$ cat config.mk
export PLATFORM = asap7
export DESIGN_NAME = demux_bp
export DESIGN_NICKNAME = d
export VERILOG_FILES = /design/src/rtl/demux_pkg.sv /design/src/rtl/demux_chan.sv /design/src/rtl/demux_bp.sv
export SDC_FILE = /design/constraint.sdc
export NUM_CORES = 1
export LEC_CHECK = 0
export BUFFER_PORTS_ARGS = -buffer_cell BUFx2_ASAP7_75t_R
export CORE_ASPECT_RATIO = 0.7
export CORE_MARGIN = 1
export CORE_UTILIZATION = 45
export CORNER = BC
export CTS_CLUSTER_SIZE = 14
export DETAILED_ROUTE_END_ITERATION = 8
export GPL_TIMING_DRIVEN = 0
export PLACE_DENSITY_LB_ADDON = 0.08
export SETUP_SLACK_MARGIN = 20.0
export SLEW_MARGIN = 20
export SYNTH_ARGS = -nofsm -noshare
export SYNTH_HDL_FRONTEND = slang
export SYNTH_HIERARCHICAL = 1
export SYNTH_MINIMUM_KEEP_SIZE = 0
export SYNTH_SLANG_ARGS = --single-unit
$ cat constraint.sdc
# times in ps, capacitances in fF
create_clock -name clk -period 190 [get_ports clk]
set_clock_uncertainty 5 [all_clocks]
set_input_delay 19 -clock clk [delete_from_list [all_inputs] [get_ports clk]]
set_output_delay 19 -clock clk [all_outputs]
set_load 2 [all_outputs]
$ cat src/rtl/demux_pkg.sv
// Shared defaults and channel state encoding for the class-steered
// demultiplexer with per-channel backpressure.
package demux_pkg;

  localparam int DEF_DATA_W  = 12;
  localparam int DEF_CLASS_W = 2;
  localparam int DEF_CNT_W   = 8;

  localparam logic EMPTY = 1'b0;
  localparam logic HELD  = 1'b1;

  typedef enum logic {
    ST_EMPTY = EMPTY,
    ST_HELD  = HELD
  } chan_state_e;

endpackage

$ cat src/rtl/demux_chan.sv
// One output channel: a single-word skid hold register in front of a
// registered output word and a one-cycle write strobe.
module demux_chan
  import demux_pkg::*;
#(
  parameter int DATA_W = DEF_DATA_W
) (
  input  logic              clk,
  input  logic              reset_L,
  input  logic              i_acc,
  input  logic [DATA_W-1:0] i_data,
  input  logic              i_pause,
  output logic              o_held,
  output logic              o_push,
  output logic [DATA_W-1:0] o_data
);

  chan_state_e       r_state;
  chan_state_e       w_state_nxt;
  logic [DATA_W-1:0] r_hold;
  logic [DATA_W-1:0] w_hold_nxt;
  logic [DATA_W-1:0] r_data;
  logic [DATA_W-1:0] w_data_nxt;
  logic              r_push;
  logic              w_push_nxt;

  // State, hold word, output word and strobe registers.
  always_ff @(posedge clk) begin
    if (!reset_L) begin
      r_state <= ST_EMPTY;
      r_hold  <= {DATA_W{1'b0}};
      r_data  <= {DATA_W{1'b0}};
      r_push  <= 1'b0;
    end else begin
      r_state <= w_state_nxt;
      r_hold  <= w_hold_nxt;
      r_data  <= w_data_nxt;
      r_push  <= w_push_nxt;
    end
  end

  // A held word always drains before the channel can accept again,
  // which is what keeps per-channel ordering intact.
  always_comb begin
    w_state_nxt = r_state;
    w_hold_nxt  = r_hold;
    w_data_nxt  = r_data;
    w_push_nxt  = 1'b0;
    case (r_state)
      ST_EMPTY: begin
        if (i_acc) begin
          if (i_pause) begin
            w_state_nxt = ST_HELD;
            w_hold_nxt  = i_data;
          end else begin
            w_push_nxt = 1'b1;
            w_data_nxt = i_data;
          end
        end else begin
          w_state_nxt = ST_EMPTY;
        end
      end
      ST_HELD: begin
        if (!i_pause) begin
          w_state_nxt = ST_EMPTY;
          w_push_nxt  = 1'b1;
          w_data_nxt  = r_hold;
        end else begin
          w_state_nxt = ST_HELD;
        end
      end
      default: begin
        w_state_nxt = ST_EMPTY;
      end
    endcase
  end

  assign o_held = (r_state == ST_HELD);
  assign o_push = r_push;
  assign o_data = r_data;

endmodule

$ cat src/rtl/demux_bp.sv
// Class-steered demultiplexer: routes each input word to one of N_CH
// channels, either stalling the source or dropping when that channel is full.
module demux_bp
  import demux_pkg::*;
#(
  parameter  int DATA_W    = DEF_DATA_W,
  parameter  int CLASS_W   = DEF_CLASS_W,
  parameter  int DROP_MODE = 0,
  parameter  int CNT_W     = DEF_CNT_W,
  localparam int N_CH      = 2 ** CLASS_W
) (
  input  logic                   clk,
  input  logic                   reset_L,
  input  logic                   valid_in,
  input  logic [CLASS_W-1:0]     class_in,
  input  logic [DATA_W-1:0]      data_in,
  input  logic [N_CH-1:0]        pause,
  output logic                   ready_in,
  output logic [N_CH*DATA_W-1:0] data_out,
  output logic [N_CH-1:0]        push,
  output logic [CNT_W-1:0]       drop_cnt
);

  localparam logic [CNT_W-1:0] CNT_ONE = CNT_W'(1);
  localparam logic [CNT_W-1:0] CNT_MAX = {CNT_W{1'b1}};

  logic [N_CH-1:0]  w_held;
  logic [N_CH-1:0]  w_sel;
  logic             w_cls_held;
  logic             w_acc;
  logic             w_drop;
  logic [CNT_W-1:0] r_drop_cnt;

  assign w_cls_held = w_held[class_in];
  assign w_acc      = valid_in & ~w_cls_held;
  assign w_drop     = (DROP_MODE != 0) & valid_in & w_cls_held;
  assign ready_in   = (DROP_MODE != 0) ? 1'b1 : ~w_cls_held;

  // One-hot steering of an accepted word to its channel.
  always_comb begin
    w_sel = {N_CH{1'b0}};
    if (w_acc) begin
      w_sel[class_in] = 1'b1;
    end else begin
      w_sel = {N_CH{1'b0}};
    end
  end

  for (genvar g = 0; g < N_CH; g++) begin : g_chan
    demux_chan #(
      .DATA_W(DATA_W)
    ) u_chan (
      .clk    (clk),
      .reset_L(reset_L),
      .i_acc  (w_sel[g]),
      .i_data (data_in),
      .i_pause(pause[g]),
      .o_held (w_held[g]),
      .o_push (push[g]),
      .o_data (data_out[g*DATA_W +: DATA_W])
    );
  end

  // Saturating count of words discarded because their channel was full.
  always_ff @(posedge clk) begin
    if (!reset_L) begin
      r_drop_cnt <= {CNT_W{1'b0}};
    end else if (w_drop && (r_drop_cnt != CNT_MAX)) begin
      r_drop_cnt <= r_drop_cnt + CNT_ONE;
    end else begin
      r_drop_cnt <= r_drop_cnt;
    end
  end

  assign drop_cnt = r_drop_cnt;

endmodule

==> After elaboration in Yosys (flattened, before gate mapping) <==
Cells that the tools add are included.
{ "totals": {"register_bits": 104, "out_inout_bits": 61, "elab_cells": 90} }
{ "op_classes": {"order_cmp": 2, "eq_ne": 12, "mux": 45, "bitwise": 6, "reduce_logical": 9} }
{ "ops": {"columns": ["operator", "count"], "rows": [
  ["12-bit 2-to-1 mux", 12],
  ["12-bit one-hot mux with 2 select lines", 4],
  ["2-bit != test (second input constant)", 12],
  ["3-bit AND reduction", 8],
  ["1-bit 2-to-1 mux", 18],
  ["1-bit one-hot mux with 2 select lines", 8],
  ["1-bit inverter", 5],
  ["4-bit 2-to-1 mux", 1],
  ["2-bit by 3-bit less-than comparator with 1-bit output (second input constant)", 1],
  ["1-bit binary-select mux with 2-bit select", 1],
  ["1-bit demux with 2-bit select", 1],
  ["2-bit by 1-bit >= comparator with 1-bit output (second input constant)", 1],
  ["1-bit AND", 1],
  ["1-bit logical AND", 1]
]} }

==> Longest topological paths before layout <==
Gate-level depths: netlist (run 1).
{ "depth": {"depth_word": 7, "ltp_mapped": 7} }

==> Hierarchy <==
Netlist (run 1), hierarchy kept.
{ "by_module_without_submodules": {"columns": ["module", "n_inst", "cells_per_inst", "area_per_inst_um2", "seq_area_each_um2"], "rows": [
  ["demux_chan", 4, 142, 18.750, 7.582],
  ["demux_bp", 1, 23, 1.822, 0.000]
]} }

==> Least setup slack after synthesis (run 1) <==
OpenSTA, ideal clock, no wires.
{ "synth_timing": {"path_kind": "flip-flop to flip-flop", "from": "reg g_chan[0].u_chan.r_state", "to": "reg g_chan[0].u_chan.r_data[4]", "arrival_time_ps": 169.5, "required_time_ps": 175.8, "slack_ps": 6.3, "path_stages_with_launch": 8, "path_buffers": 1, "period_less_slack_ps": 183.7, "cell_sequence": "DFFHQNx1 -> INVx2 -> OR4x1 -> INVx1 -> INVx1 -> BUFx2 -> AND4x1 -> AO221x1"} }
{ "synth_via": {"elab_chain_len": 7} }
{ "synth_lines": {"columns": ["element", "line", "source"], "rows": [
  ["start: declaration", "demux_chan.sv:18", "chan_state_e r_state;"],
  ["start signal: assignment", "demux_chan.sv:35", "r_state <= w_state_nxt;"],
  ["1-bit binary-select mux with 2-bit select", "demux_bp.sv:34", "assign w_cls_held = w_held[class_in];"],
  ["1-bit 2-to-1 mux (implied by the code)", "demux_bp.sv:34", null],
  ["1-bit inverter", "demux_bp.sv:35", "assign w_acc = valid_in & ~w_cls_held;"],
  ["1-bit AND", "demux_bp.sv:35", null],
  ["4-bit 2-to-1 mux", "demux_bp.sv:42", "if (w_acc) begin"],
  ["via w_sel[0]", "demux_bp.sv:28", "logic [N_CH-1:0] w_sel;"],
  ["2-bit != test (no source line)", null, null],
  ["3-bit AND reduction (no source line)", null, null],
  ["end signal: assignment", "demux_chan.sv:32", "r_data <= {DATA_W{1'b0}};"],
  ["end signal: assignment", "demux_chan.sv:37", "r_data <= w_data_nxt;"],
  ["end: declaration", "demux_chan.sv:22", "logic [DATA_W-1:0] r_data;"]
]} }
The timed path passes the listed nets, and every way through them passes these cells. The select of a mux whose other input is x is not followed.
A chain may end at the register's enable or synchronous reset.

==> Final worst setup path (run 1) <==
{ "layout_timing": {"from": "reg g_chan[2].u_chan.r_state", "to": "out ready_in"} }
{ "layout_via": {"elab_chain_len": 3} }
{ "layout_lines": {"columns": ["element", "line", "source"], "rows": [
  ["start: declaration", "demux_chan.sv:18", null],
  ["start signal: assignment", "demux_chan.sv:35", null],
  ["1-bit binary-select mux with 2-bit select", "demux_bp.sv:34", null],
  ["1-bit 2-to-1 mux (implied by the code)", "demux_bp.sv:34", null],
  ["1-bit inverter", "demux_bp.sv:37", "assign ready_in = (DROP_MODE != 0) ? 1'b1 : ~w_cls_held;"],
  ["end: declaration", "demux_bp.sv:18", "output logic ready_in,"]
]} }
Every way passes these cells. The select of a mux whose other input is x is not followed.

==> flow_metrics.env, run 1 <==
export IMPL_cp_arrival_ps=169
export IMPL_max_stage_delay_ps=43
export IMPL_wl_m3_um=794
export IMPL_synth_cell_types=20
export IMPL_finalMaxSlewViolations=0
export IMPL_htree_levels=3
export IMPL_rsz0062_at_grt="yes"
export IMPL_post_place_ws_ps=1.72
export IMPL_fp_row_count=40
export IMPL_fin_crit_sh_pct=102
export IMPL_tritoncts="built"
export IMPL_drtIter0Drc=141
export IMPL_fmax_ghz=5.18
export IMPL_viasPerCell=7.31
export IMPL_synth_seq_area_share_pct=39.5
export IMPL_grt_pass1_vias=5483
export IMPL_yosysMostFrequentCell="DFFHQNx1"
export IMPL_slew_headroom_pct=89.8
export IMPL_synth_cells=591
export IMPL_dr_pass1_iters=4
export IMPL_drive_gt1_share_pct=43.8
export IMPL_synth_fa_ha_area_share_pct=0
export IMPL_fillers=907
export IMPL_synth_seq_cells=104
export IMPL_wl_per_cell_um=2.14
export IMPL_grt_pass1_wl_mm=2.72
export IMPL_diodes=0
export IMPL_worst_slack_ps=-2.98
export IMPL_switching_power_w=0.000443
export IMPL_setup_worst_path_class="reg -> out"
export IMPL_gp_congestion=0.548
export IMPL_ys_async_sr_fraction_pct=0
export IMPL_clock_sinks=104
export IMPL_crit_start="g_chan[2].u_chan/o_held"
export IMPL_fp_dieW_um=17.6
export IMPL_routed_wl_mm=1.73
export IMPL_p_clk_share_pct=32.2
export IMPL_synth_simple_area_share_pct=25.1
export IMPL_drv_cap=0
export IMPL_num_vias=5919
export IMPL_path_cells="INVx2 > NAND2x2 > OA211x2 > AO21x2 > BUFx3"
export IMPL_r2r_start="g_chan[2].u_chan/o_held"
export IMPL_dieHeight_um=12.9
export IMPL_status="complete, but fails checks"
export IMPL_yosysWarnings=36
export IMPL_initial_core_util_pct=45.7
export IMPL_clock_root_buffer="BUFx4"
export IMPL_ir_drop_v=0.00691
export IMPL_setup_violations=1
export IMPL_netlist_top_cells_count="DFFHQNx1 (104), INVx1 (64), OA211x2 (57)"
export IMPL_syn_area_um2=76.8
export IMPL_wirelength_m2_um=733
export IMPL_io_buffers=73
export IMPL_area_growth_pct=19.5
export IMPL_grt_overflow_total=0
export IMPL_clkTransAtPathRegs_ps=22
export IMPL_min_from="data_in[8]"
export IMPL_p_leak_nw=62.6
export IMPL_p_total_w=0.00174
export IMPL_worstPathMaxFanout=2
export IMPL_swShare_pct=25.4
export IMPL_yosys_area_top_type="DFFHQNx1"
export IMPL_drc_errors=0
export IMPL_synth_top_area_share_pct=39.5
export IMPL_fin_util_pct=54.6
export IMPL_hold_viol=0
export IMPL_period_minus_slack_ps=193
export IMPL_synth_compound_area_share_pct=23.5
export IMPL_core_area_um2=168
export IMPL_failed_checks="negative setup slack"
export IMPL_worstPathRequired_ps=166
export IMPL_cts_made_buffers=9
export IMPL_grtUsageTotal_pct=9.39
export IMPL_ant_nets=0
export IMPL_post_dp_hpwl_mm=1.23
export IMPL_power_density_mw_per_mm2=19000
export IMPL_nets=747
export IMPL_worst_slew_pin_slew_ps=32.8
export IMPL_hold_path_class="in -> reg"
export IMPL_synth_area_per_cell_um2=0.130
export IMPL_stdcell_count=810
export IMPL_cp_slowest_cell="DFFHQNx1"
export IMPL_m4WireLength_um=153
export IMPL_synth_comb_area_leader="simple AND/OR/NAND/NOR gates"
export IMPL_ios=82
export IMPL_start_kind="flip-flop"
export IMPL_worstSetupEndpointType="output port"
export IMPL_insertion_delay_ps=50
export IMPL_synth_area_top_cells="DFFHQNx1 (39%), AO221x1 (9.1%), OA211x2 (8.7%)"
export IMPL_p_int_w=0.00130
export IMPL_die_area_um2=228
export IMPL_power_frac_comb_pct=16.6
export IMPL_clockBufferDepth=2
export IMPL_synth_ff_type="DFFHQNx1"
export IMPL_p_seq_share_pct=51.3
export IMPL_synth_xor_area_share_pct=0
export IMPL_dp_cells=751
export IMPL_grt_start_max_net_pins=16
-- power by group through the flow --
stage	clock network, W	registers, W	logic [W]
floorplan	0	0.000927	0.000194
global placement	0	0.000928	0.000265
detailed placement	0	0.000928	0.000268
CTS	0.000566	0.000894	0.000284
global route	0.000587	0.000896	0.000303
finish	0.000561	0.000894	0.000289
-- sequential cells by signal, summed over array words and instances (netlist names) --
register              count
g_chan.u_chan/o_data     48
g_chan.u_chan/o_held      4
g_chan.u_chan/o_push      4
g_chan.u_chan/r_hold     48
-- metrics by stage --
step / TNS [ps] / hold slack [ps] / cell area (um^2)
global route: -9.49 / 1.98 / 91.8
global placement: 0 / 46.6 / 85.1
floorplan: 0 / 25.1 / 77.4
CTS: -4.63 / 2.95 / 90.4
detailed placement: 0 / 47.0 / 85.1
finish: -2.98 / 4.53 / 91.8
-- worst paths after layout --
path                                     end  slack, ps  depth (start not counted)
setup / recovery                    ready_in         -3                          5
hold / removal    g_chan[2].u_chan/r_hold[8]          5                          3
setup reg to reg  g_chan[2].u_chan/o_data[5]         13                          6
hold reg to reg   g_chan[3].u_chan/r_hold[0]         53                          2
-- metal layers --
metal	vias up	share of wire, %	global-route usage (%)
M1	2319	-	-
M2	3209	42	23.2
M3	336	46	17.7
M4	55	8.8	2.91
M5	0	3.0	2.28
M6	0	0	0
M7	-	0	0
-- worst max-delay path, delay by kind of cell (launching register included) --
family | cells | cell delay, ps
flip-flops | 1 | 43
AND/OR/NAND/NOR | 1 | 7
AO/OA/AOI/OAI | 2 | 43
buffers and inverters | 2 | 25
-- layout make-up --
| class | count | area [um^2] | area share (%) |
|---|---|---|---|
| plain buffers | 60 | 6.30 | 6.86 |
| well taps | 80 | 2.33 | 2.54 |
| clock buffers | 15 | 2.13 | 2.32 |
| inverters | 69 | 3.16 | 3.45 |
| multi-input cells | 357 | 37.7 | 41.1 |
| tie cells | 8 | 0.350 | 0.381 |
| flip-flops and latches | 104 | 30.3 | 33.0 |
| repair buffers | 117 | 9.46 | 10.3 |
-- layout by cell type (no fill, tap or decap) --
| cell | count |
|---|---|
| AND4x1 | 48 |
| AND2x2 | 48 |
| TIELOx1 | 8 |
| BUFx2 | 126 |
| AND3x4 | 1 |
| INVx2 | 10 |
| AO221x1 | 48 |
| DFFHQNx1 | 104 |
| AND4x2 | 2 |
| NAND2x2 | 5 |
| BUFx4 | 9 |
| OR4x1 | 1 |
| BUFx3 | 24 |
| AO21x1 | 49 |
| AO21x2 | 1 |
| OA211x2 | 57 |
| NAND3x2 | 4 |
| NOR2x1 | 49 |
| NAND2x1 | 44 |
| BUFx4f | 2 |
| BUFx12f | 4 |
| INVx1 | 59 |
| BUFx12 | 2 |
| BUFx24 | 1 |
| BUFx6f | 24 |
-- logic make-up (layout without fill, tap and decap cells) --
kind of cell | after synthesis | after routing
AOI/OAI and AO/OA | 155 | 155
and+or+nand+nor | 202 | 202
DFF | 104 | 104
other | 1 | 8
buffers and inverters | 129 | 261
-- repair_timing --
action                                 in CTS  in global routing
cloned                                      7                  2
setup buffers                              13                  6
endpoints found under the hold margin      60                  0
hold buffers                               16                  0
setup endpoints to repair                  90                 94
gates resized for setup                    13                 20
pin swaps                                  26                 34
Note: power is estimated with default switching activity, not from simulation.
==> run 2: changes to the inputs <==
--- a/config.mk
+++ b/config.mk
@@ -16,3 +16,2 @@
 export PLACE_DENSITY_LB_ADDON = 0.08
-export SETUP_SLACK_MARGIN = 20.0
 export SLEW_MARGIN = 20
==> constraint.sdc (replaced) <==
# times in ps, capacitances in fF
create_clock -name clk -period 190 [get_ports clk]
set_clock_uncertainty 5 [all_clocks]
set_input_delay 9.5 -clock clk [delete_from_list [all_inputs] [get_ports clk]]
set_output_delay 9.5 -clock clk [all_outputs]
set_load 2 [all_outputs]
==> run 2 against run 1 <==
Net effect: the flow now finishes without violations; largest cell class unchanged; total power is 0.93% higher; flip-flop and latch count stayed put; setup slack better by 5.5 ps; largest power group unchanged; sequential power hardly changed; utilization is 0.98 points lower; worst hold slack worse by 3.2 ps; sequential share of layout area is 0.60 points higher.
==> flow_metrics.env, run 2 (same netlist as run 1, synthesis figures left out) <==
export IMPL_fillers=918
export IMPL_diodes=0
export IMPL_fin_crit_sh_pct=98.7
export IMPL_max_stage_delay_ps=50
export IMPL_switching_power_w=0.000462
export IMPL_clock_root_buffer="BUFx4"
export IMPL_final_cell_mix="BUFx2 (154), DFFHQNx1 (104), INVx1 (63)"
export IMPL_power_density_mw_per_mm2=19500
export IMPL_hold_viol=0
export IMPL_grt_pass1_vias=5427
export IMPL_holdWs_ps=1.37
export IMPL_grt_start_max_net_pins=17
export IMPL_cp_slowest_cell="DFFHQNx1"
export IMPL_hold_path_class="in -> reg"
export IMPL_grt_overflow_total=0
export IMPL_p_int_w=0.00130
export IMPL_grt_pass1_wl_mm=2.77
export IMPL_fp_dieW_um=17.6
export IMPL_area_growth_pct=17.3
export IMPL_worst_slew_pin_slew_ps=34.7
export IMPL_dp_cells=751
export IMPL_insertion_delay_ps=51
export IMPL_post_dp_hpwl_mm=1.19
export IMPL_power_frac_comb_pct=16.3
export IMPL_slew_headroom_pct=89.1
export IMPL_clockBufferDepth=2
export IMPL_io_buffers=73
export IMPL_num_vias=5970
export IMPL_multi_input_area_um2=37.4
export IMPL_htree_levels=3
export IMPL_drtIter0Drc=165
export IMPL_fp_row_count=40
export IMPL_start_kind="flip-flop"
export IMPL_p_leak_nw=58.6
export IMPL_drc_errors=0
export IMPL_swShare_pct=26.2
export IMPL_ir_drop_v=0.00740
export IMPL_p_seq_share_pct=50.8
export IMPL_core_area_um2=168
export IMPL_clock_sinks=104
export IMPL_layout_commonest_cell="BUFx2"
export IMPL_wl_per_cell_um=2.25
export IMPL_viasPerCell=7.39
export IMPL_cp_arrival_ps=173
export IMPL_finalMaxSlewViolations=0
export IMPL_gp_congestion=0.541
export IMPL_status="complete, no violations"
export IMPL_cts_made_buffers=9
export IMPL_grtUsageTotal_pct=9.80
export IMPL_worstPathMaxFanout=3
export IMPL_setup_violations=0
export IMPL_fmax_ghz=5.33
export IMPL_p_clk_share_pct=32.9
export IMPL_worstSetupEndpointType="output port"
export IMPL_rsz0062_at_grt="yes"
export IMPL_nets=744
export IMPL_ant_nets=0
export IMPL_ios=82
export IMPL_routed_wl_mm=1.82
export IMPL_drv_cap=0
export IMPL_dr_pass1_iters=5
export IMPL_dieHeight_um=12.9
export IMPL_worstPathRequired_ps=176
export IMPL_setup_worst_path_class="reg -> out"
export IMPL_path_cells="INVx2 > INVx1 > OA211x2 > AO21x2 > BUFx3"
export IMPL_die_area_um2=228
export IMPL_period_minus_slack_ps=188
export IMPL_tritoncts="built"
export IMPL_regArea_um2=30.3
export IMPL_stdcell_count=808
export IMPL_initial_core_util_pct=45.7
export IMPL_drive_gt1_share_pct=42.6
export IMPL_clkTransAtPathRegs_ps=23
run 2: cell types whose count changed in the layout (fill, tap and decap cells not counted), moves of 2 or more:
cell | previous run | this run
BUFx3 | 24 | 6
BUFx2 | 126 | 154
INVx1 | 59 | 63
NAND2x1 | 44 | 48
BUFx12 | 2 | 0
INVx2 | 10 | 6
NAND2x2 | 5 | 1
BUFx6f | 24 | 12
run 2: layout make-up:
cell class / instances / share of cell area [%]
multi-input combinational: 357 / 41.5
clock inverter: 2 / 0.194
sequential: 104 / 33.7
tie: 8 / 0.388
buffer: 60 / 6.67
inverter: 69 / 3.45
clock buffer: 14 / 2.28
timing repair buffer: 114 / 9.32
tap: 80 / 2.59
run 2: repair_timing:
item,CTS,global route
pin swaps,0,0
hold buffers,35,1
endpoints found under the hold margin,99,1
setup endpoints to repair,30,15
resized for setup,2,1
setup buffers,3,2
run 2: worst max-delay path, delay by kind of cell (launching register included):
family,cells,cell delay [ps]
DFF,1,50
AOI/OAI and AO/OA,2,40
buffers and inverters,3,32
run 2: metal layers:
metal | vias up | wire (um) | global-route usage (%) | part of all wire [%]
M7 | - | 0 | 0 | 0
M6 | 0 | 0 | 0 | 0
M5 | 0 | 42 | 2.04 | 2.3
M4 | 57 | 176 | 2.96 | 9.7
M3 | 354 | 829 | 18.6 | 46
M2 | 3245 | 771 | 24.4 | 42
M1 | 2314 | - | - | -
run 2: power by group through the flow:
stage / Clock, W / Combinational, W / Sequential, W
floorplan: 0 / 0.000192 / 0.000927
global placement: 0 / 0.000263 / 0.000928
detailed placement: 0 / 0.000265 / 0.000928
CTS: 0.000584 / 0.000287 / 0.000894
global route: 0.000608 / 0.000301 / 0.000896
finish: 0.000579 / 0.000287 / 0.000894
run 2: worst paths after layout:
| kind | slack (ps) | cells past startpoint | from | to |
|---|---|---|---|---|
| setup / recovery | 2 | 5 | g_chan[0].u_chan/o_held | ready_in |
| hold / removal | 1 | 4 | pause[3] | g_chan[3].u_chan/o_data[4] |
| setup reg to reg | 6 | 7 | g_chan[0].u_chan/o_held | g_chan[0].u_chan/r_hold[3] |
| hold reg to reg | 52 | 2 | g_chan[3].u_chan/r_hold[4] | g_chan[3].u_chan/r_hold[4] |
run 2: per-stage QoR:
| stage | utilization (%) | instance area, um^2 | setup TNS [ps] | total power [W] | worst slack, ps |
|---|---|---|---|---|---|
| global route | 53.7 | 90.1 | -5.39 | 0.00181 | -5.34 |
| floorplan | - | 77.1 | 0 | 0.00112 | 6.30 |
| global placement | 50.5 | 84.8 | -120 | 0.00119 | -4.31 |
| CTS | 53.5 | 89.9 | -1.36 | 0.00177 | -1.36 |
| finish | 53.7 | 90.1 | 0 | 0.00176 | 2.48 |
| detailed placement | 50.5 | 84.8 | -192 | 0.00119 | -5.48 |
==> run 3: changes to the inputs <==
Settings changed: CELL_PAD_IN_SITES_DETAIL_PLACEMENT set to 0, CELL_PAD_IN_SITES_GLOBAL_PLACEMENT set to 1, CORE_UTILIZATION 45 to 42.
==> run 3 against run 2 <==
Net effect: worst hold slack improved by 0.87 ps; sequential power barely moved; cell count rose by 0.74%; combinational power barely moved; the flow now finishes with violations (negative setup slack); highest routed layer unchanged; first-iteration DRC count rose by 32%; largest power group unchanged; largest cell class unchanged.
==> flow_metrics.env, run 3 (same netlist as run 1, synthesis figures left out) <==
export IMPL_status="complete, but fails checks"
export IMPL_failed_checks="negative setup slack"
export IMPL_worstPathMaxFanout=2
export IMPL_finish_instance_area_um2=90.1
export IMPL_p_clk_share_pct=29.1
export IMPL_power_density_mw_per_mm2=18500
export IMPL_p_leak_nw=58.6
export IMPL_diodes=0
export IMPL_grt_overflow_total=0
export IMPL_cp_arrival_ps=178
export IMPL_worst_slew_pin_slew_ps=37.7
export IMPL_grt_pass1_vias=5409
export IMPL_grt_pass1_wl_mm=2.83
export IMPL_routed_wl_mm=1.87
export IMPL_nets=748
export IMPL_clock_root_buffer="BUFx4"
export IMPL_period_minus_slack_ps=193
export IMPL_grtUsageTotal_pct=9.43
export IMPL_worst_r2r_path_depth=6
export IMPL_start_kind="flip-flop"
export IMPL_multi_input_area_um2=37.4
export IMPL_worstPathRequired_ps=176
export IMPL_fp_row_count=41
export IMPL_finalMaxSlewViolations=0
export IMPL_setup_worst_path_class="reg -> out"
export IMPL_die_area_um2=242
export IMPL_post_dp_hpwl_mm=1.23
export IMPL_gp_congestion=0.564
export IMPL_fin_util_pct=50.6
export IMPL_clock_sinks=104
export IMPL_wl_m3_um=858
export IMPL_viasPerCell=7.36
export IMPL_m4WireLength_um=152
export IMPL_grt_start_max_net_pins=16
export IMPL_hold_depth=4
export IMPL_drive_gt1_share_pct=42.8
export IMPL_ios=82
export IMPL_insertion_delay_ps=50
export IMPL_regArea_um2=30.3
export IMPL_switching_power_w=0.000448
export IMPL_core_area_um2=178
export IMPL_area_growth_pct=17.3
export IMPL_cts_made_buffers=9
export IMPL_hold_path_class="in -> reg"
export IMPL_ant_nets=0
export IMPL_postPlaceCellArea_um2=84.8
export IMPL_dr_pass1_iters=4
export IMPL_io_buffers=73
export IMPL_highest_layer="M5"
export IMPL_swShare_pct=26.8
export IMPL_tns_ps=-2.81
export IMPL_p_int_w=0.00122
export IMPL_hold_viol=0
export IMPL_htree_levels=3
export IMPL_initial_core_util_pct=43.1
export IMPL_wl_per_cell_um=2.30
export IMPL_drv_cap=0
export IMPL_worstSetupEndpointType="output port"
export IMPL_layout_commonest_cell="BUFx2"
export IMPL_fmax_ghz=5.19
export IMPL_clockBufferDepth=2
export IMPL_clkTransAtPathRegs_ps=22
export IMPL_num_vias=5994
export IMPL_worst_slack_ps=-2.81
export IMPL_ir_drop_v=0.00668
export IMPL_p_seq_share_pct=53.5
export IMPL_fin_crit_sh_pct=101
export IMPL_stdcell_count=814
export IMPL_fillers=950
export IMPL_setup_violations=1
export IMPL_wirelength_m2_um=822
export IMPL_fp_dieW_um=18.2
export IMPL_slew_headroom_pct=88.2
export IMPL_dp_cells=753
export IMPL_p_total_w=0.00167
export IMPL_power_frac_comb_pct=17.3
export IMPL_drc_errors=0
export IMPL_rsz0062_at_grt="yes"
export IMPL_final_cell_mix="BUFx2 (151), DFFHQNx1 (104), INVx1 (64)"
export IMPL_drtIter0Drc=217
export IMPL_tritoncts="built"
export IMPL_dieHeight_um=13.3
==> run 3: cell count changes in the layout (fill, tap and decap cells not counted), sizes merged <==
| cell | before | now |
|---|---|---|
| INV | 71 | 70 |
| BUF | 188 | 193 |
==> run 3: layout make-up <==
cell class,instances,share of cell area (%)
plain buffers,60,6.70
clock buffers,15,1.88
clock inverters,1,0.0809
inverters,69,3.43
multi-input cells,357,41.5
flip-flops and latches,104,33.7
well taps,82,2.65
tie cells,8,0.388
repair buffers,118,9.74
==> run 3: worst paths after layout <==
kind                              start                          to  slack (ps)
max             g_chan[2].u_chan/o_held                    ready_in          -3
min                            pause[2]  g_chan[2].u_chan/o_data[4]           2
max reg2reg     g_chan[2].u_chan/o_held  g_chan[2].u_chan/o_data[6]           2
min reg2reg  g_chan[2].u_chan/r_hold[5]  g_chan[2].u_chan/r_hold[5]          52
==> run 3: layer usage <==
layer,GRT usage (%),vias up
M1,-,2321
M2,23.7,3275
M3,17.5,342
M4,3.30,56
M5,1.74,0
M6,0,0
M7,0,-
==> run 3: stage by stage <==
stage | setup WS (ps) | hold WS [ps]
after floorplan | 6.30 | 15.6
after global placement | -6.50 | 37.1
after detailed placement | -7.84 | 37.5
after CTS | -4.69 | 0.0816
after global routing | -8.56 | 0.174
final | -2.81 | 2.24
==> run 3: timing repair <==
item	in CTS	in global routing
resized for setup	3	4
pin swaps	0	1
hold endpoints to repair	99	6
setup buffers	3	4
cloned	0	2
hold buffers	34	2
endpoints found under the setup margin	34	25
==> run 3: worst max-delay path: stages (launching register included) <==
cell	delay, ps
DFFHQNx1	50
INVx2	14
NAND2x2	7
OA211x2	25
AO21x2	18
BUFx3	14
==> run 3: power groups by stage <==
| stage | logic (W) | clock network (W) | registers, W |
|---|---|---|---|
| CTS | 0.000287 | 0.000493 | 0.000894 |
| global route | 0.000304 | 0.000513 | 0.000896 |
| detailed placement | 0.000266 | 0 | 0.000928 |
| floorplan | 0.000192 | 0 | 0.000927 |
| global placement | 0.000264 | 0 | 0.000928 |
| finish | 0.000289 | 0.000486 | 0.000894 |
